This run uses the ASAP7 PDK with modified .lib files. The gates' delay, capacitance and power values were changed, so the results differ from those of the original ASAP7. The other PDK files (.lef, .gds, wire RC) are unchanged.

File: src/rtl/multicycle_control_unit.sv
// rtl/multicycle_control_unit.sv - multi-cycle instruction sequencer emitting Moore datapath strobes
// Latches one instruction per IDLE visit and walks it through DECODE/EXEC/MEM/WB, halting on memory timeout.
module multicycle_control_unit #(
    parameter int INST_W      = 2,
    parameter int MEM_TIMEOUT = 15,
    parameter int CNT_W       = 16
) (
    input  logic              i_clk,
    input  logic              i_rst,
    input  logic              i_instr_valid,
    output logic              o_instr_ready,
    input  logic [1:0]        i_op,
    input  logic [INST_W-1:0] i_inst,
    input  logic              i_immin,
    input  logic              i_mem_ready,
    output logic [INST_W+2:0] o_alu_code,
    output logic [INST_W+1:0] o_ext_sel,
    output logic              o_alu_en,
    output logic              o_wmem,
    output logic              o_rmem,
    output logic              o_wreg,
    output logic              o_wpc,
    output logic              o_jmp,
    output logic              o_busy,
    output logic              o_mem_err,
    output logic [CNT_W-1:0]  o_retired
);

    localparam logic [2:0] S_IDLE   = 3'd0;
    localparam logic [2:0] S_DECODE = 3'd1;
    localparam logic [2:0] S_EXEC   = 3'd2;
    localparam logic [2:0] S_MEM    = 3'd3;
    localparam logic [2:0] S_WB     = 3'd4;
    localparam logic [2:0] S_ERROR  = 3'd5;

    localparam int               WAIT_W    = (MEM_TIMEOUT > 1) ? $clog2(MEM_TIMEOUT) : 1;
    localparam logic [WAIT_W-1:0] WAIT_LAST = WAIT_W'(MEM_TIMEOUT - 1);

    logic [2:0]        r_state;
    logic [1:0]        r_op;
    logic [INST_W-1:0] r_inst;
    logic              r_immin;
    logic [WAIT_W-1:0] r_wait;
    logic              r_mem_err;
    logic [CNT_W-1:0]  r_retired;

    logic [2:0] w_next_state;
    logic       w_is_jmp;
    logic       w_is_nop;
    logic       w_is_store;
    logic       w_is_load;
    logic       w_is_mem;
    logic       w_is_alu;
    logic       w_is_wr;
    logic       w_accept;
    logic       w_wait_last;
    logic       w_wpc;

    // Instruction class is derived only from the latched fields.
    assign w_is_jmp    = (r_op == 2'b00);
    assign w_is_nop    = (r_op == 2'b01);
    assign w_is_store  = (r_op == 2'b10) && (r_inst == INST_W'(0)) && !r_immin;
    assign w_is_load   = (r_op == 2'b10) && (r_inst == INST_W'(1)) && !r_immin;
    assign w_is_mem    = w_is_store || w_is_load;
    assign w_is_alu    = !(w_is_jmp || w_is_nop || w_is_mem);
    assign w_is_wr     = (r_op == 2'b11) || ((r_op == 2'b10) && (r_inst != {INST_W{1'b1}}));
    assign w_accept    = (r_state == S_IDLE) && i_instr_valid;
    assign w_wait_last = (r_wait == WAIT_LAST);

    always_comb begin
        w_next_state = r_state;
        case (r_state)
            S_IDLE: begin
                if (i_instr_valid) begin
                    w_next_state = S_DECODE;
                end
            end
            S_DECODE: w_next_state = S_EXEC;
            S_EXEC: begin
                if (w_is_jmp || w_is_nop) begin
                    w_next_state = S_IDLE;
                end else if (w_is_mem) begin
                    w_next_state = S_MEM;
                end else begin
                    w_next_state = S_WB;
                end
            end
            // A completion in the last allowed wait cycle still wins over the timeout.
            S_MEM: begin
                if (i_mem_ready) begin
                    w_next_state = S_WB;
                end else if (w_wait_last) begin
                    w_next_state = S_ERROR;
                end
            end
            S_WB:    w_next_state = S_IDLE;
            S_ERROR: w_next_state = S_ERROR;
            default: w_next_state = S_IDLE;
        endcase
    end

    always_ff @(posedge i_clk or negedge i_rst) begin
        if (!i_rst) begin
            r_state   <= S_IDLE;
            r_op      <= 2'b00;
            r_inst    <= '0;
            r_immin   <= 1'b0;
            r_wait    <= '0;
            r_mem_err <= 1'b0;
            r_retired <= '0;
        end else begin
            r_state <= w_next_state;
            if (w_accept) begin
                r_op    <= i_op;
                r_inst  <= i_inst;
                r_immin <= i_immin;
            end
            if (r_state == S_EXEC) begin
                r_wait <= '0;
            end else if ((r_state == S_MEM) && !i_mem_ready && !w_wait_last) begin
                r_wait <= r_wait + 1'b1;
            end
            if ((r_state == S_MEM) && (w_next_state == S_ERROR)) begin
                r_mem_err <= 1'b1;
            end
            if (w_wpc) begin
                r_retired <= r_retired + 1'b1;
            end
        end
    end

    assign w_wpc = ((r_state == S_EXEC) && (w_is_jmp || w_is_nop)) || (r_state == S_WB);

    assign o_instr_ready = (r_state == S_IDLE);
    assign o_busy        = (r_state != S_IDLE);
    assign o_alu_en      = (r_state == S_EXEC);
    assign o_jmp         = (r_state == S_EXEC) && w_is_jmp;
    assign o_wpc         = w_wpc;
    assign o_wmem        = (r_state == S_MEM) && w_is_store;
    assign o_rmem        = (r_state == S_MEM) && w_is_load;
    assign o_wreg        = (r_state == S_WB) && (w_is_load || (w_is_alu && w_is_wr));
    assign o_mem_err     = r_mem_err;
    assign o_retired     = r_retired;
    assign o_alu_code    = {r_op, r_inst, r_immin};
    assign o_ext_sel     = {r_op, r_inst};

endmodule

File: config.mk
export PLATFORM = asap7
export DESIGN_NAME = multicycle_control_unit
export DESIGN_NICKNAME = d
export VERILOG_FILES = /design/src/rtl/multicycle_control_unit.sv
export SDC_FILE = /design/constraint.sdc
export NUM_CORES = 1
export LEC_CHECK = 0
export BUFFER_PORTS_ARGS = -buffer_cell BUFx2_ASAP7_75t_R
export CORE_UTILIZATION = 50
export CORNER = TC
export CTS_BUF_LIST = BUFx2_ASAP7_75t_R
export DETAILED_ROUTE_END_ITERATION = 6
export PLACE_DENSITY = 0.81
export REMOVE_ABC_BUFFERS = 1
export SLEW_MARGIN = 10
export SYNTH_ARGS = -nofsm -noshare
export SYNTH_HDL_FRONTEND = slang
export SYNTH_SLANG_ARGS = --single-unit
export TC_NLDM_LIB_FILES = /design/modified/asap7sc7p5t_AO_RVT_TT_nldm_211120.lib /design/modified/asap7sc7p5t_INVBUF_RVT_TT_nldm_220122.lib /design/modified/asap7sc7p5t_OA_RVT_TT_nldm_211120.lib /design/modified/asap7sc7p5t_SIMPLE_RVT_TT_nldm_211120.lib /design/modified/asap7sc7p5t_SEQ_RVT_TT_nldm_220123.lib
File: constraint.sdc
# times in ps, capacitances in fF
create_clock -name i_clk -period 300 [get_ports i_clk]
set_input_delay 30 -clock i_clk [delete_from_list [all_inputs] [get_ports i_clk]]
set_output_delay 30 -clock i_clk [all_outputs]
set_load 2 [all_outputs]
File: asap7_excerpts/config.mk
# Excerpt of asap7/config.mk
# A value set with ?= is a default, which the design's own settings replace.
export DONT_USE_CELLS          = *x1p*_ASAP7* *xp*_ASAP7*
export DONT_USE_CELLS          += SDF* ICG*
export IO_PLACER_H             ?= M4
export IO_PLACER_V             ?= M5
export PLACE_DENSITY ?= 0.60
export MIN_ROUTING_LAYER       ?= M2
export MIN_CLK_ROUTING_LAYER   ?= M4
export MAX_ROUTING_LAYER       ?= M7
File: asap7_excerpts/tech.lef
# Excerpt of asap7/lef/asap7_tech_1x_201209.lef
LAYER M2
  TYPE ROUTING ;
  DIRECTION HORIZONTAL ;
  WIDTH 0.018 ;
  PITCH 0.045 0.036 ;
END M2
LAYER M3
  TYPE ROUTING ;
  DIRECTION VERTICAL ;
  PITCH 0.036 ;
  WIDTH 0.018 ;
END M3
LAYER M4
  TYPE ROUTING ;
  DIRECTION HORIZONTAL ;
  PITCH 0.048 ;
  WIDTH 0.024 ;
END M4
LAYER M5
  TYPE ROUTING ;
  DIRECTION VERTICAL ;
  PITCH 0.048 ;
  WIDTH 0.024 ;
END M5
LAYER M6
  TYPE ROUTING ;
  DIRECTION HORIZONTAL ;
  PITCH 0.064 ;
  WIDTH 0.032 ;
END M6
LAYER M7
  TYPE ROUTING ;
  DIRECTION VERTICAL ;
  PITCH 0.064 ;
  WIDTH 0.032 ;
  TYPE ROUTING ;
  DIRECTION VERTICAL ;
END M7
# Excerpt of asap7/lef/asap7sc7p5t_28_R_1x_220121a.lef
SITE asap7sc7p5t
  CLASS CORE ;
  SIZE 0.054 BY 0.270 ;
END asap7sc7p5t
File: asap7_excerpts/setRC.tcl
# Excerpt of asap7/setRC.tcl
# kohm/um and fF/um, for estimates until the routed wires are extracted.
set_layer_rc -layer M2 -resistance 4.62311E-02 -capacitance 1.84542E-01
set_layer_rc -layer M3 -resistance 3.63251E-02 -capacitance 1.53955E-01
set_layer_rc -layer M4 -resistance 2.03083E-02 -capacitance 1.89434E-01
set_layer_rc -layer M5 -resistance 1.93005E-02 -capacitance 1.71593E-01
set_layer_rc -layer M6 -resistance 1.18619E-02 -capacitance 1.76146E-01
set_layer_rc -layer M7 -resistance 1.25311E-02 -capacitance 1.47030E-01
set_wire_rc -signal -resistance 3.23151E-02 -capacitance 1.73323E-01
set_wire_rc -clock -resistance 5.13971E-02 -capacitance 1.44549E-01
File: asap7_excerpts/modified/cells.lib
/* Modified .lib (not the original ASAP7 values) */
/* Excerpt of the modified library that the flow read. It holds, for a selection of cell families,
   the type with the most total area after synthesis (run 1). Some cells of the worst setup path
   after synthesis (run 1) are included. Delay tables are given for some arcs of that path, cut to
   the rows and columns near its slews and loads. Of an arc's conditions, only those that set its
   delay on the path are kept. The other tables are samples, cut to their first index points. Units
   and nominal conditions, the same in each file, are given once. Other cells, attributes and tables
   are omitted. */
/* /design/modified/asap7sc7p5t_AO_RVT_TT_nldm_211120.lib (modified) */
library (asap7sc7p5t_AO_RVT_TT_nldm_211120) {
  delay_model : table_lookup;
  capacitive_load_unit (1,ff);
  leakage_power_unit : "1pW";
  time_unit : "1ps";
  voltage_unit : "1V";
  nom_voltage : 0.7;
  lu_table_template (delay_template_7x7_x1) {
    variable_1 : input_net_transition;
    variable_2 : total_output_net_capacitance;
  }
  cell (AO21x1_ASAP7_75t_R) {
    area : 0.08748;
    leakage_power () {
      value : 189.279;
    }
    pin (Y) {
      direction : output;
      function : "(A1 * A2) + (B)";
    }
    pin (A1) {
      direction : input;
      capacitance : 0.795116;
    }
    pin (A2) {
      direction : input;
      capacitance : 0.815129;
    }
    pin (B) {
      direction : input;
      capacitance : 0.816154;
    }
  }
  cell (AO21x2_ASAP7_75t_R) {
    area : 0.10206;
    pin (Y) {
      direction : output;
      function : "(A1 * A2) + (B)";
      timing () {
        related_pin : "A2";
        timing_sense : positive_unate;
        timing_type : combinational;
        cell_fall (delay_template_7x7_x1) {
          index_1 ("10, 20, 40");
          index_2 ("1.44, 2.88");
          values ( \
            "37.1849, 42.3574", \
            "41.7239, 46.8779", \
            "50.5871, 55.723" \
          );
        }
      }
    }
    pin (A1) {
      direction : input;
      capacitance : 0.795565;
    }
    pin (A2) {
      direction : input;
      capacitance : 0.817674;
    }
    pin (B) {
      direction : input;
      capacitance : 0.818598;
    }
  }
}
/* /design/modified/asap7sc7p5t_INVBUF_RVT_TT_nldm_220122.lib (modified) */
library (asap7sc7p5t_INVBUF_RVT_TT_nldm_211120) {
  lu_table_template (delay_template_7x7_x1) {
    variable_1 : input_net_transition;
    variable_2 : total_output_net_capacitance;
  }
  cell (BUFx2_ASAP7_75t_R) {
    area : 0.0729;
    leakage_power () {
      value : 130.969;
    }
    pin (Y) {
      direction : output;
      function : "A";
    }
    pin (A) {
      direction : input;
      capacitance : 0.577021;
    }
  }
  cell (BUFx6f_ASAP7_75t_R) {
    area : 0.1458;
    pin (Y) {
      direction : output;
      function : "A";
      timing () {
        related_pin : "A";
        timing_sense : positive_unate;
        timing_type : combinational;
        cell_fall (delay_template_7x7_x1) {
          index_1 ("10, 20");
          index_2 ("2.88, 5.76, 11.52");
          values ( \
            "17.3321, 19.5375, 23.2295", \
            "20.8352, 23.0093, 26.7018" \
          );
        }
      }
    }
    pin (A) {
      direction : input;
      capacitance : 1.2991;
    }
  }
  cell (INVx1_ASAP7_75t_R) {
    area : 0.04374;
    leakage_power () {
      value : 75.715;
    }
    pin (Y) {
      direction : output;
      function : "!A";
    }
    pin (A) {
      direction : input;
      capacitance : 0.805906;
    }
  }
  cell (INVx4_ASAP7_75t_R) {
    area : 0.08748;
    pin (Y) {
      direction : output;
      function : "!A";
      timing () {
        related_pin : "A";
        timing_sense : negative_unate;
        timing_type : combinational;
        cell_fall (delay_template_7x7_x1) {
          index_1 ("80, 160, 320");
          index_2 ("2.88, 5.76");
          values ( \
            "24.1144, 33.6475", \
            "31.1285, 44.1751", \
            "39.2451, 57.2168" \
          );
        }
      }
    }
    pin (A) {
      direction : input;
      capacitance : 3.03739;
    }
  }
}
/* /design/modified/asap7sc7p5t_OA_RVT_TT_nldm_211120.lib (modified) */
library (asap7sc7p5t_OA_RVT_TT_nldm_211120) {
  lu_table_template (delay_template_7x7_x1) {
    variable_1 : input_net_transition;
    variable_2 : total_output_net_capacitance;
  }
  cell (OAI21x1_ASAP7_75t_R) {
    area : 0.11664;
    leakage_power () {
      value : 105.064;
    }
    pin (Y) {
      direction : output;
      function : "(!A1 * !A2) + (!B)";
      timing () {
        related_pin : "A1";
        timing_sense : negative_unate;
        timing_type : combinational;
        cell_rise (delay_template_7x7_x1) {
          index_1 ("5, 10, 20");
          index_2 ("0.72, 1.44, 2.88");
          values ( \
            "12.1913, 15.5541, 22.2279", \
            "13.9813, 17.3779, 24.0938", \
            "17.6943, 21.2671, 28.0065" \
          );
        }
      }
    }
    pin (A1) {
      direction : input;
      capacitance : 1.1569;
    }
    pin (A2) {
      direction : input;
      capacitance : 0.990597;
    }
    pin (B) {
      direction : input;
      capacitance : 1.30072;
    }
  }
}
/* /design/modified/asap7sc7p5t_SIMPLE_RVT_TT_nldm_211120.lib (modified) */
library (asap7sc7p5t_SIMPLE_RVT_TT_nldm_211120) {
  lu_table_template (delay_template_7x7_x1) {
    variable_1 : input_net_transition;
    variable_2 : total_output_net_capacitance;
  }
  power_lut_template (power_template_7x7_x1) {
    variable_1 : input_transition_time;
    variable_2 : total_output_net_capacitance;
  }
  cell (AND3x1_ASAP7_75t_R) {
    area : 0.08748;
    leakage_power () {
      value : 117.889;
    }
    pin (Y) {
      direction : output;
      function : "(A * B * C)";
      timing () {
        related_pin : "A";
        timing_sense : positive_unate;
        timing_type : combinational;
        cell_rise (delay_template_7x7_x1) {
          index_1 ("5, 10, 20");
          index_2 ("0.72, 1.44");
          values ( \
            "22.1222, 25.9425", \
            "23.431, 27.299", \
            "26.3258, 30.0825" \
          );
        }
      }
      internal_power () {
        related_pin : "C";
        rise_power (power_template_7x7_x1) {
          index_1 ("5, 10");
          index_2 ("0.72, 1.44");
          values ( \
            "0.0778813, 0.0812786", \
            "0.0753203, 0.0785619" \
          );
        }
      }
    }
    pin (A) {
      direction : input;
      capacitance : 0.607448;
    }
    pin (B) {
      direction : input;
      capacitance : 0.569605;
    }
    pin (C) {
      direction : input;
      capacitance : 0.568859;
    }
  }
  cell (NAND2x1_ASAP7_75t_R) {
    area : 0.08748;
    leakage_power () {
      value : 117.694;
    }
    pin (Y) {
      direction : output;
      function : "(!A) + (!B)";
      timing () {
        related_pin : "A";
        timing_sense : negative_unate;
        timing_type : combinational;
        cell_rise (delay_template_7x7_x1) {
          index_1 ("5, 10");
          index_2 ("0.72, 1.44");
          values ( \
            "8.19791, 10.5396", \
            "9.55307, 11.9717" \
          );
        }
      }
    }
    pin (A) {
      direction : input;
      capacitance : 1.35655;
    }
    pin (B) {
      direction : input;
      capacitance : 1.35675;
    }
  }
  cell (NOR2x1_ASAP7_75t_R) {
    area : 0.08748;
    leakage_power () {
      value : 89.4485;
    }
    pin (Y) {
      direction : output;
      function : "(!A * !B)";
      timing () {
        related_pin : "A";
        timing_sense : negative_unate;
        timing_type : combinational;
        cell_rise (delay_template_7x7_x1) {
          index_1 ("5, 10, 20");
          index_2 ("0.72, 1.44, 2.88");
          values ( \
            "14.3391, 18.6737, 27.2131", \
            "16.6621, 21.031, 29.6147", \
            "20.3504, 25.2119, 33.8417" \
          );
        }
      }
    }
    pin (A) {
      direction : input;
      capacitance : 1.08147;
    }
    pin (B) {
      direction : input;
      capacitance : 1.09855;
    }
  }
  cell (OR3x1_ASAP7_75t_R) {
    area : 0.08748;
    leakage_power () {
      value : 77.0535;
    }
    pin (Y) {
      direction : output;
      function : "(A) + (B) + (C)";
      timing () {
        related_pin : "A";
        timing_sense : positive_unate;
        timing_type : combinational;
        cell_fall (delay_template_7x7_x1) {
          index_1 ("20, 40, 80");
          index_2 ("1.44, 2.88");
          values ( \
            "31.5808, 37.1989", \
            "36.8564, 42.5352", \
            "44.699, 50.5384" \
          );
        }
      }
    }
    pin (A) {
      direction : input;
      capacitance : 0.739386;
    }
    pin (B) {
      direction : input;
      capacitance : 0.691328;
    }
    pin (C) {
      direction : input;
      capacitance : 0.691685;
    }
  }
  cell (TIEHIx1_ASAP7_75t_R) {
    area : 0.04374;
    leakage_power () {
      value : 1.36786;
    }
    pin (H) {
      direction : output;
      function : "1";
    }
  }
  cell (XNOR2x1_ASAP7_75t_R) {
    area : 0.17496;
    pin (Y) {
      direction : output;
      function : "(A * B) + (!A * !B)";
      timing () {
        related_pin : "B";
        timing_sense : negative_unate;
        timing_type : combinational;
        when : "!A";
        cell_rise (delay_template_7x7_x1) {
          index_1 ("20, 40");
          index_2 ("0.72, 1.44");
          values ( \
            "15.5103, 18.9796", \
            "19.4756, 23.5962" \
          );
        }
      }
    }
    pin (A) {
      direction : input;
      capacitance : 1.44358;
    }
    pin (B) {
      direction : input;
      capacitance : 1.44053;
    }
  }
  cell (XNOR2x2_ASAP7_75t_R) {
    area : 0.16038;
    leakage_power () {
      value : 274.383;
    }
    pin (Y) {
      direction : output;
      function : "(A * B) + (!A * !B)";
      internal_power () {
        related_pin : "B";
        when : "!A";
        rise_power (power_template_7x7_x1) {
          index_1 ("5, 10");
          index_2 ("1.44, 2.88, 5.76");
          values ( \
            "0.465206, 0.472653, 0.479969", \
            "0.461445, 0.468583, 0.475632" \
          );
        }
      }
    }
    pin (A) {
      direction : input;
      capacitance : 0.924022;
    }
    pin (B) {
      direction : input;
      capacitance : 0.893331;
    }
  }
}
/* /design/modified/asap7sc7p5t_SEQ_RVT_TT_nldm_220123.lib (modified) */
library (asap7sc7p5t_SEQ_RVT_TT_nldm_220123) {
  lu_table_template (delay_template_7x7) {
    variable_1 : input_net_transition;
    variable_2 : total_output_net_capacitance;
  }
  power_lut_template (passive_power_template_7x1) {
    variable_1 : input_transition_time;
  }
  cell (DFFASRHQNx1_ASAP7_75t_R) {
    area : 0.37908;
    leakage_power () {
      value : 239.501;
    }
    pin (QN) {
      direction : output;
      function : "IQN";
      timing () {
        related_pin : "CLK";
        timing_sense : non_unate;
        timing_type : rising_edge;
        cell_rise (delay_template_7x7) {
          index_1 ("5, 10");
          index_2 ("5.76, 11.52");
          values ( \
            "90.975, 118.895", \
            "92.9642, 120.885" \
          );
        }
      }
    }
    pin (CLK) {
      direction : input;
      capacitance : 0.467528;
      internal_power () {
        when : "(!D * !RESETN * !SETN * !QN)";
        rise_power (passive_power_template_7x1) {
          index_1 ("5, 10, 20");
          values ( \
            "0.210941, 0.208645, 0.20479" \
          );
        }
      }
    }
    pin (D) {
      direction : input;
      capacitance : 0.567296;
    }
    pin (RESETN) {
      direction : input;
      capacitance : 0.747188;
    }
    pin (SETN) {
      direction : input;
      capacitance : 1.09024;
    }
    ff (IQN,IQNN) {
      clear : "!SETN";
      clocked_on : "CLK";
      next_state : "!D";
      preset : "!RESETN";
    }
  }
}
The following results are with the modified .lib, not the original.
==> Yosys cells after proc, flatten, opt, wreduce, memory -nomap -nowiden <==
Cells that the tools add are included.
{ "word_totals": {"ff_bits": 29, "in_bits": 9, "output_inout_bits": 34, "elab_cells": 59} }
{ "op_classes": {"add_sub_neg": 2, "eq_ne": 12, "muxes": 8, "reduce_logical": 30} }
{ "ops": {"columns": ["cell", "count"], "rows": [
  ["$add 16x1->16 const B", 1],
  ["$logic_and 1x1->1", 15],
  ["$mux 3", 5],
  ["$pmux 3 s5", 1],
  ["$eq 3x3->1 const B", 3],
  ["$mux 4", 2],
  ["$eq 3x2->1 const B", 2],
  ["$logic_or 1x1->1", 6],
  ["$add 4x1->4 const B", 1],
  ["$eq 2x1->1 const B", 2],
  ["$eq 2x2->1 const B", 2],
  ["$eq 4x4->1 const B", 1],
  ["$logic_not 1->1", 4],
  ["$logic_not 2->1", 2],
  ["$eq 3x1->1 const B", 1],
  ["$logic_not 3->1", 1],
  ["$reduce_bool 3->1", 1],
  ["$ne 2x2->1 const B", 1],
  ["$reduce_bool 2->1", 1]
]} }

==> Longest topological paths before layout <==
Gate-level depths: netlist (run 1).
{ "depth": {"ltp_word": 9, "ltp_mapped": 7} }

==> Worst setup path before layout (run 1) <==
OpenSTA, ideal clock, no wires.
{ "synth_timing": {"path_kind": "register to register", "from": "register r_state[2]", "to": "register r_retired[11] (netlist: o_retired[11])", "setup_ps": 31.5, "arrival_time_ps": 294.5, "required_time_ps": 268.5, "slack_ps": -26.0, "path_stages_with_launch": 7, "n_path_buf": 1, "synth_period_minus_slack_ps": 326.0, "cell_sequence": "DFFASRHQNx1 INVx4 OR3x1 AO21x2 BUFx6f OR5x1 XNOR2x1"} }
{ "synth_via": {"elab_chain_cells": 3, "word_cells_on_any_way": 4, "cone_classes": "eq/ne (2); reduce/logical (2)"} }
{ "synth_lines": {"columns": ["element", "line_no", "source"], "rows": [
  ["start, declared", "39", "logic [2:0] r_state;"],
  ["start signal, assigned", "112", "r_state <= w_next_state;"],
  ["$eq 3x2->1", "132", "assign w_wpc = ((r_state == S_EXEC) && (w_is_jmp || w_is_nop)) || (r_state == S_WB);"],
  ["$logic_and 1x1->1", "132", null],
  ["$logic_or 1x1->1 (*)", "132", null],
  ["end signal, assigned", "127", "r_retired <= r_retired + 1'b1;"],
  ["end, declared", "45", "logic [CNT_W-1:0] r_retired;"]
]} }
Mark *: on every way between the ends. The rest lies on a longest branch, timed or not.
A chain may end at the register's enable or synchronous reset.

==> Worst setup path after layout (run 1) <==
{ "layout_timing": {"from": "register r_op[1]", "to": "output port o_rmem"} }
{ "layout_via": {"elab_chain_cells": 4} }
{ "layout_lines": {"columns": ["element", "line_no", "source"], "rows": [
  ["start, declared", "40", "logic [1:0] r_op;"],
  ["start signal, assigned", "114", "r_op <= i_op;"],
  ["$eq 2x2->1", "63", "assign w_is_load = (r_op == 2'b10) && (r_inst == INST_W'(1)) && !r_immin;"],
  ["$logic_and 1x1->1 (2 in series)", "63", null],
  ["$logic_and 1x1->1", "140", "assign o_rmem = (r_state == S_MEM) && w_is_load;"],
  ["end, declared", "20", "output logic o_rmem,"]
]} }
Every way passes these cells.

==> Cells and area after synthesis (run 1), for the excerpt's cell types <==
{ "synth_cells_by_type": {"columns": ["cell_type", "count", "area_um2"], "rows": [
  ["DFFASRHQNx1", 29, 10.993],
  ["XNOR2x2", 9, 1.443],
  ["AND3x1", 13, 1.137],
  ["INVx1", 26, 1.137],
  ["XNOR2x1", 6, 1.050],
  ["NOR2x1", 10, 0.875],
  ["AO21x1", 9, 0.787],
  ["OR3x1", 9, 0.787],
  ["BUFx2", 8, 0.583],
  ["NAND2x1", 4, 0.350],
  ["OAI21x1", 3, 0.350],
  ["BUFx6f", 2, 0.292],
  ["INVx4", 2, 0.175],
  ["AO21x2", 1, 0.102],
  ["TIEHIx1", 1, 0.044],
  ["types not in the excerpt (12)", 29, 3.047],
  ["total", 161, 23.153]
]} }

==> Slew, load and delay along the worst setup path after synthesis (run 1) <==
OpenSTA, ideal clock, no wires.
{ "synth_path_start": {"path_kind": "register to register", "launch_clock_arrival_ps": 0.0} }
{ "synth_path_arcs": {"columns": ["cell_type", "pins", "edge_in_out", "in_slew_ps", "fanout", "load_fF", "arc_delay_ps"], "rows": [
  ["DFFASRHQNx1", "CLK->QN", "rise->rise", 0.0, 7, 6.99, 95.0],
  ["INVx4", "A->Y", "rise->fall", 84.4, 6, 4.51, 30.0],
  ["OR3x1", "A->Y", "fall->fall", 35.3, 2, 2.19, 38.6],
  ["AO21x2", "A2->Y", "fall->fall", 21.0, 2, 1.93, 43.9],
  ["BUFx6f", "A->Y", "fall->fall", 19.4, 10, 7.26, 23.8],
  ["OR5x1", "D->Y", "fall->fall", 12.8, 1, 1.44, 48.4],
  ["XNOR2x1", "B->Y", "fall->rise", 20.6, 1, 0.57, 14.9]
]} }
{ "synth_capture": {"arrival_time_ps": 294.5, "required_time_ps": 268.5, "slack_ps": -26.0} }

The following results are with the modified .lib, not the original.
==> impl_results.md, run 1 <==
- Outcome: complete, but fails checks
- Violated checks: setup timing
- Crit path kind: register to primary output
- RSZ-0062 raised after global routing: true
- Largest net degree at the start of global routing: 30
- FF-to-FF Start: o_retired[2]
- Clock Tree Buf Depth: 2
- CP endpoint kind: primary output
- Final setup vio count: 8
- GRT Resource Usage Total: 7.262%
- Num CTS Buffers: 5
- Diodes inserted: 0
- Post-Syn Area: 23.15 um^2
- Synth warn: 1
- CP startpoint: r_op[1]
- Global-route wire length before repair: 713 um
- Worst Tran Pin Value: 120.8 ps
- 1st-iter DRT viols: 9
- Post-Syn Instances: 161
- Syn avg cell area: 0.1438 um^2
- Distinct cells, synth: 27
- Fin Hold WS: 6.890 ps
- Flops & latches, synth: 29
- Die area: 77.51 um^2
- Post-DRT Antenna Nets: 0
- Leak pwr: 27.15 nW
- Tmin final: 315.7 ps
- Top FF cell, synth: DFFASRHQNx1
- Detailed Routing Iterations Pass 1: 2
- Final Cell Area: 31.97 um^2
- Post-route insts no fill: 310
- Final Cycle Share: 105.2%
- Post-Place Cell Area: 29.63 um^2
- Worst r2r path cells: 6
- RR Endpoint: o_retired[15]
- Cell Pwr Density: 16,010 mW/mm^2
- Via count of the routed design: 1,816
- Reg-to-reg slack, setup: -3 ps
- RePlAce Congestion: 0.5040
- Residual overflow from global routing: 0
- Pre-CTS WS: -2.419 ps
- Sink Count: 29
- Crit path DAT: 286 ps
- Post-synth top area cell: DFFASRHQNx1
- Die Wd: 8.804 um
- Max-cap violations: 0
- Vias/cell: 5.858
- Io pins: 43
- Avg WL per Cell: 1.384 um
- Port bufs: 42
- Slew Limit Fails: 0
- Hold Path Class: input pin to async pin
- CP max FO: 3
- Min setup slack post-route: -15.71 ps
- Final Net Count: 271
- H-tree lvl count: 2
- Post-synthesis sequential area ratio: 47.48%
- Fin. Hold Viols: 0
- CTS Root Cell: BUFx2
- Standard-cell rows: 24
- HPWL after DPL: 308.8 um
- Worst path required time: 270 ps
- Final WL: 429 um
- Final core utilization: 73.10%
- Fraction of registers with async set/reset: 100.0%
- Skew-Pair Late Insertion Delay: 48 ps
- Share of cells above drive strength 1: 41.98%
- Die height: 8.804 um
- Synth area leaders: DFFASRHQNx1 (47%), XNOR2x2 (6.2%), AND3x1 (4.9%)
- Final Skew: 4.274 ps
- Initial Util: 52.93%
- Crit start category: register
- Inst Count DP: 288
- CTS tree: done
- Area growth syn-to-layout: 38.10%
- CTS clock-pin slew for the worst setup and hold paths: 26 ps
- DR DRC count: 0
- Area fraction of the dominant cell type after synthesis: 47.48%
- Vias in the first global route: 1,695
- Slew Limit Headroom: 62.24%
- Worst VDD drop: 4279 uV
- Area of the core: 43.74 um^2
- Fmax: 3167 MHz
per-stage QoR:
step	TNS [ps]	power (mW)
2_1_floorplan	-354.3	0.2958
5_1_grt	-135.8	0.5325
4_1_cts	-59.05	0.5012
3_5_place_dp	-2.419	0.4012
6_report	-65.28	0.5119
3_3_place_gp	0	0.3998
cell type report:
cell class / instances / area [um^2]
Clock buffer: 6 / 0.4374
Clock inverter: 1 / 0.04374
Fill cell: 220 / 11.77
Inverter: 29 / 1.385
Multi-Input combinational cell: 92 / 9.944
Sequential cell: 29 / 10.99
Tap cell: 48 / 1.400
Tie cell: 29 / 1.268
Timing Repair Buffer: 76 / 6.503
sequential cells by signal (all words and copies together), names as in the netlist:
name,cells
o_retired,16
r_op,2
o_mem_err,1
r_state,3
r_wait,4
r_immin,1
r_inst,2
repair_timing:
action / 4_1_cts / 5_1_grt
setup endpoints to repair: 7 / 14
setup buffers: 12 / 3
resized for setup: 12 / 5
gates cloned: 1 / 0
pin swaps: 8 / 7
hold endpoints to repair: 29 / 0
hold buffers: 1 / 0
cells by family (layout without fill, tap and decap cells):
family	Yosys count	in the layout	share of synthesized area (%)
AO/OA/AOI/OAI	21	22	9.635
XOR/XNOR	15	15	10.77
buffers and inverters	40	112	10.14
flip-flops	29	29	47.48
other	1	29	0.1889
AND/OR/NAND/NOR	55	55	21.79
routing by layer:
layer / global-route usage (%) / vias up / share of wire, % / wire, um
M6: 0 / 0 / 0 / 0
M2: 15.03 / 948 / 33 / 143
M7: 0 / - / 0 / 0
M1: - / 679 / - / -
M3: 14.51 / 157 / 48 / 205
M4: 3.110 / 32 / 14 / 59
M5: 2.862 / 0 / 4.9 / 21
cell usage in the layout (no fill, tap or decap):
cell         count
NAND2x2          1
NOR2x1          10
OR4x1            6
BUFx6f           7
XNOR2x2          9
INVx3            1
OAI21x1          3
BUFx3           31
OA21x2           3
AO21x2           2
OR3x1            9
AND5x1           1
OR5x1            3
NAND2x1          3
AND4x2           1
OA211x2          1
OA31x2           1
AND2x2           4
AOI21x1          3
INVx4            2
DFFASRHQNx1     29
TIEHIx1         29
AO21x1           9
AND4x1           1
INVx1           27
OR2x2            3
AND3x1          13
BUFx2           44
XNOR2x1          6
how the worst max path moves through the flow:
stage               slack, ps           end  depth (start not counted)
floorplan                 -47  o_retired[9]                          5
finish                    -16        o_rmem                          6
CTS                       -15        o_rmem                          6
global placement            1  o_retired[9]                          5
detailed placement         -2  o_retired[9]                          5
global route              -25        o_rmem                          6
critical path, cell delays in order, from the launching register on:
cell	delay, ps
DFFASRHQNx1	87
INVx3	25
BUFx6f	20
AND4x2	41
BUFx6f	20
AND3x1	24
BUFx3	19
cell usage after synthesis (2+ instances only):
cell,n
AND2x2,4
AND3x1,13
AND4x1,2
AO21x1,9
AOI21x1,3
BUFx2,8
BUFx6f,2
DFFASRHQNx1,29
INVx1,26
INVx4,2
NAND2x1,4
NOR2x1,10
OA21x2,3
OAI21x1,3
OR2x2,3
OR3x1,9
OR4x1,6
OR5x1,3
XNOR2x1,6
XNOR2x2,9
power by group:
group | switching [mW] | internal [mW]
Combinational | 0.161 | 0.170
Sequential | 0.0256 | 0.0980
Clock | 0.0355 | 0.0216
Note: power is estimated with default switching activity, not from simulation.
==> run 2: changes to the inputs <==
--- a/config.mk
+++ b/config.mk
@@ -18,2 +18,3 @@
 export SYNTH_SLANG_ARGS = --single-unit
 export TC_NLDM_LIB_FILES = /design/modified/asap7sc7p5t_AO_RVT_TT_nldm_211120.lib /design/modified/asap7sc7p5t_INVBUF_RVT_TT_nldm_220122.lib /design/modified/asap7sc7p5t_OA_RVT_TT_nldm_211120.lib /design/modified/asap7sc7p5t_SIMPLE_RVT_TT_nldm_211120.lib /design/modified/asap7sc7p5t_SEQ_RVT_TT_nldm_220123.lib
+export TNS_END_PERCENT = 30
==> constraint.sdc (replaced) <==
# times in ps, capacitances in fF
create_clock -name i_clk -period 300 [get_ports i_clk]
set_input_delay 15 -clock i_clk [delete_from_list [all_inputs] [get_ports i_clk]]
set_output_delay 15 -clock i_clk [all_outputs]
set_load 2 [all_outputs]
The following results are with the modified .lib, not the original.
==> run 2 against run 1 <==
- the flow still finishes with violations (setup timing)
- via count shrank 7.0%
- maximum frequency grew 4.7%
- die area is the same
- sequential share of layout area grew 0.57 points
- utilization shrank 1.2 points
- wire length shrank 0.70%
- combinational power shrank 10%
- first-iteration DRC count grew to 3.6 times the previous value
- critical endpoint unchanged
==> impl_results.md, run 2 (synthesis gave the netlist of run 1 again) <==
- Final WL: 426 um
- Diodes inserted: 0
- Max-cap violations: 0
- Commonest non-fill, non-tap cell in the layout: BUFx2
- Fmax: 3317 MHz
- Max FFs per register: 16
- Port bufs: 42
- Outcome: complete, but fails checks
- Crit start category: register
- Most frequent cells in the layout: BUFx2 (53), DFFASRHQNx1 (29), TIEHIx1 (29)
- Multi-input gate area: 9.798 um^2
- Tmin final: 301.5 ps
- CP max FO: 8
- Area of the core: 43.74 um^2
- Num CTS Buffers: 5
- Die area: 77.51 um^2
- Final Skew: 4.402 ps
- CTS clock-pin slew for the worst setup and hold paths: 25 ps
- Die height: 8.804 um
- Fin Hold WS: 5.521 ps
- Cell Pwr Density: 15,200 mW/mm^2
- Fin. Hold Viols: 0
- Worst VDD drop: 3750 uV
- Fillers: 238
- Reg area: 10.99 um^2
- Sequential Power Share: 26.0%
- 1st-iter DRT viols: 32
- CP cell instances: BUFx3, INVx1, AND3x2, AND3x1, BUFx3
- RSZ-0062 raised after global routing: true
- Combinational share of power: 62.0%
- Post-Place Cell Area: 29.54 um^2
- Standard-cell rows: 24
- Clock Tree Buf Depth: 2
- Crit path DAT: 286 ps
- Final Cell Area: 31.45 um^2
- CP startpoint: r_state[1]
- Sw power: 0.2143 mW
- CP max stage cell: DFFASRHQNx1
- Global-route wire length before repair: 691 um
- RePlAce Congestion: 0.5013
- Min setup slack post-route: -1.455 ps
- Reg-to-reg slack, setup: 2 ps
- Final Cycle Share: 100.5%
- Crit-path max cell delay: 86 ps
- Area growth syn-to-layout: 35.83%
- Worst path required time: 285 ps
- Clock share of power: 12.0%
- CTS Root Cell: BUFx2
- Violated checks: setup timing
- Skew-Pair Late Insertion Delay: 49 ps
- CTS tree: done
- CP endpoint kind: primary output
- Die Wd: 8.804 um
- Io pins: 43
- Worst Tran Pin Value: 127.3 ps
- Avg WL per Cell: 1.379 um
- Switching share of power: 44.83%
- Hold Path Class: input pin to async pin
- Total Power: 0.4781 mW
- Crit path kind: register to primary output
- HPWL after DPL: 317.6 um
- GRT Resource Usage Total: 7.050%
- Number of buffer and inverter stages on the critical path: 3
- Largest net degree at the start of global routing: 30
- Vias in the first global route: 1,607
- Final setup vio count: 2
- Leak pwr: 25.75 nW
- Sink Count: 29
- Via count of the routed design: 1,688
- Total Neg Setup Slack: -1.717 ps
- Pint: 0.2637 mW
- H-tree lvl count: 2
- Slew Limit Fails: 0
- Detailed Routing Iterations Pass 1: 3
- Final Net Count: 270
- Slew Limit Headroom: 60.21%
- Worst r2r path cells: 6
- FF-to-FF Start: r_state[2]
- Post-DRT Antenna Nets: 0
- DR DRC count: 0
- RR Endpoint: o_retired[7]
- Initial Util: 52.93%
- Share of cells above drive strength 1: 42.15%
- Residual overflow from global routing: 0
- CP delay by family, top: flip-flops
- Critical path's most frequent cell: BUFx3
- Vias/cell: 5.463
==> run 2: changes by cell type in the layout (fill, tap and decap cells not counted), sizes merged <==
cell,change
AO21,-1
==> run 2: metrics by stage <==
step | cells | util [%] | worst slack, ps
floorplan | 178 | - | -46.93
global placement | 287 | 67.53 | 0.6583
detailed placement | 287 | 67.53 | -5.370
CTS | 305 | 70.63 | -11.05
global route | 309 | 71.90 | -11.26
finish | 309 | 71.90 | -1.455
==> run 2: power groups by stage <==
stage	Sequential, mW	Combinational (mW)	Clock [mW]
after CTS	0.124	0.286	0.0585
after detailed placement	0.128	0.271	0
after floorplan	0.142	0.154	0
after global routing	0.126	0.308	0.0621
final	0.124	0.297	0.0573
after global placement	0.128	0.269	0
==> run 2: final cells by class <==
| class | count | area share [%] |
|---|---|---|
| Sequential cell | 29 | 34.96 |
| Inverter | 29 | 4.451 |
| Clock buffer | 6 | 1.391 |
| Tie cell | 29 | 4.033 |
| Tap cell | 48 | 4.451 |
| Multi-Input combinational cell | 91 | 31.15 |
| Clock inverter | 1 | 0.1391 |
| Timing Repair Buffer | 76 | 19.43 |
==> run 2: worst max path at each step <==
| stage | endpoint | slack, ps | cells past startpoint |
|---|---|---|---|
| after floorplan | o_retired[9] | -47 | 5 |
| after global placement | o_retired[9] | 0.7 | 5 |
| after detailed placement | o_retired[9] | -5 | 5 |
| after CTS | o_wpc | -11 | 6 |
| after global routing | o_rmem | -11 | 5 |
| final | o_rmem | -1 | 5 |
==> run 2: what timing repair did <==
action / 4_1_cts / 5_1_grt
setup buffers: 4 / 4
endpoints found under the hold margin: 34 / 0
cloned: 0 / 0
endpoints found under the setup margin: 7 / 9
resized for setup: 1 / 6
hold buffers: 7 / 0
pin swaps: 4 / 5
==> run 2: worst register-to-register path, stage delays in order (launching register included) <==
cell	delay, ps
DFFASRHQNx1	88
INVx4	21
OR3x1	34
AO21x2	48
BUFx3	25
OR3x1	29
XNOR2x2	33
==> run 2: routing by layer <==
metal | GRT usage (%) | wire (um)
M2 | 14.36 | 145
M3 | 13.40 | 209
M5 | 3.086 | 22
M4 | 3.861 | 48
M7 | 0 | 0
M6 | 0 | 0
==> run 3: changes to the inputs <==
- CORE_UTILIZATION: 50 -> 60
- PLACE_DENSITY: 0.81 -> 0.9
- clock period: 300 -> 383 ps (I/O delays scaled with it)
The following results are with the modified .lib, not the original.
==> run 3 against run 2 <==
- the flow now finishes without violations
- die area shrank 13%
- combinational power shrank 38%
- register-to-register slack improved by 50 ps
- wire length decreased by 1.6%
- clock skew up 0.20 ps
- sequential power decreased by 14%
- utilization rose by 7.4 points
- clock power is 21% lower
- critical path depth did not move
- total power shrank 30%
==> impl_results.md, run 3 (synthesis gave the netlist of run 1 again) <==
- Crit path kind: register to register
- Die Wd: 8.211 um
- Share of cells above drive strength 1: 35.44%
- Final setup vio count: 0
- Skew-Pair Late Insertion Delay: 49 ps
- CP max FO: 11
- Hold_buf cts: 7
- Area of the core: 36.57 um^2
- Avg WL per Cell: 1.491 um
- CTS tree: done
- Global-route wire length before repair: 688 um
- Post-DRT Antenna Nets: 0
- GRT Resource Usage Total: 8.224%
- Final core utilization: 79.35%
- Post-CTS setup buffer count: 0
- Max-cap violations: 0
- Sink Count: 29
- Final Net Count: 246
- Cell Pwr Density: 11,570 mW/mm^2
- Slew Limit Headroom: 62.29%
- Fin. Hold Viols: 0
- CTS clock-pin slew for the worst setup and hold paths: 28 ps
- Detailed Routing Iterations Pass 1: 4
- Total Neg Setup Slack: 0 ps
- DR DRC count: 0
- Largest net degree at the start of global routing: 30
- Num CTS Buffers: 5
- Diodes inserted: 0
- Worst path required time: 415 ps
- Most frequent cells in the layout: BUFx2 (54), DFFASRHQNx1 (29), TIEHIx1 (29)
- Residual overflow from global routing: 0
- 1st-iter DRT viols: 35
- Crit start category: register
- Worst VDD drop: 4039 uV
- Clock Tree Buf Depth: 2
- Outcome: finished, final reports clean
- Tmin final: 331.7 ps
- Hold Path Class: input pin to async pin
- Area growth syn-to-layout: 25.32%
- Post-CTS resize count: 0
- Fmax: 3015 MHz
- CP endpoint kind: register
- Worst Tran Pin Value: 120.7 ps
- Max FFs per register: 16
- Vias/cell: 5.808
- Standard-cell rows: 22
- Io pins: 43
- H-tree lvl count: 2
- RePlAce Congestion: 0.5277
- Commonest non-fill, non-tap cell in the layout: BUFx2
- Crit path DAT: 363 ps
- Fillers: 181
- RSZ-0062 raised after global routing: false
- Die area: 67.42 um^2
- Port bufs: 42
- HPWL after DPL: 319.6 um
- Final Skew: 4.605 ps
- Final Cycle Share: 86.60%
- Final WL: 419 um
- Die height: 8.211 um
- Initial Util: 63.32%
- Via count of the routed design: 1,632
- Worst r2r path cells: 5
- CTS Root Cell: BUFx2
- Slew Limit Fails: 0
- Vias in the first global route: 1,586
- Leak pwr: 21.59 nW
==> run 3: layout make-up <==
| class | instances | area (um^2) | area share, % |
|---|---|---|---|
| tie | 29 | 1.268 | 4.372 |
| multi-input combinational | 91 | 9.769 | 33.67 |
| sequential | 29 | 10.99 | 37.89 |
| inverter | 29 | 1.385 | 4.774 |
| timing repair buffer | 52 | 3.835 | 13.22 |
| clock inverter | 2 | 0.1166 | 0.4020 |
| clock buffer | 5 | 0.3645 | 1.256 |
| tap | 44 | 1.283 | 4.422 |
==> run 3: power by group <==
group	internal, mW	switching [mW]	total [mW]
Clock	0.0150	0.0304	0.0454
Combinational	0.0805	0.102	0.183
Sequential	0.0768	0.0307	0.107
==> run 3: worst paths after layout <==
kind                               from            end  slack, ps
min                               i_rst  o_retired[11]          8
min in group i_clk          i_mem_ready      o_mem_err         11
max reg2reg                o_retired[0]   o_retired[9]         51
max in group asynchronous         i_rst      r_inst[0]        340
min reg2reg                   o_mem_err      o_mem_err         67
max                        o_retired[0]   o_retired[9]         51
==> run 3: worst max-delay path: stages (launching register included) <==
cell and delay [ps]:
DFFASRHQNx1 91, OR4x1 44, OR3x1 30, AO21x2 63
OR5x1 52, XNOR2x2 33
==> run 3: per-stage QoR <==
stage | cell area [um^2] | worst slack, ps | hold WS, ps | std cells | power (mW)
floorplan | 23.42 | 36.07 | -5.187 | 178 | 0.2317
global placement | 28.02 | 62.77 | 38.53 | 267 | 0.2873
detailed placement | 28.02 | 57.44 | 38.42 | 267 | 0.2892
CTS | 29.01 | 51.02 | 8.127 | 281 | 0.3358
global route | 29.01 | 37.59 | 6.631 | 281 | 0.3497
finish | 29.01 | 51.34 | 8.321 | 281 | 0.3357
==> run 3: metal layers <==
| metal | GRT usage [%] | up-vias | routed length, um |
|---|---|---|---|
| M5 | 3.995 | 0 | 18 |
| M3 | 15.68 | 114 | 207 |
| M4 | 4.853 | 27 | 56 |
| M7 | 0 | - | 0 |
| M2 | 16.42 | 863 | 136 |
| M6 | 0 | 0 | 0 |
| M1 | - | 628 | - |
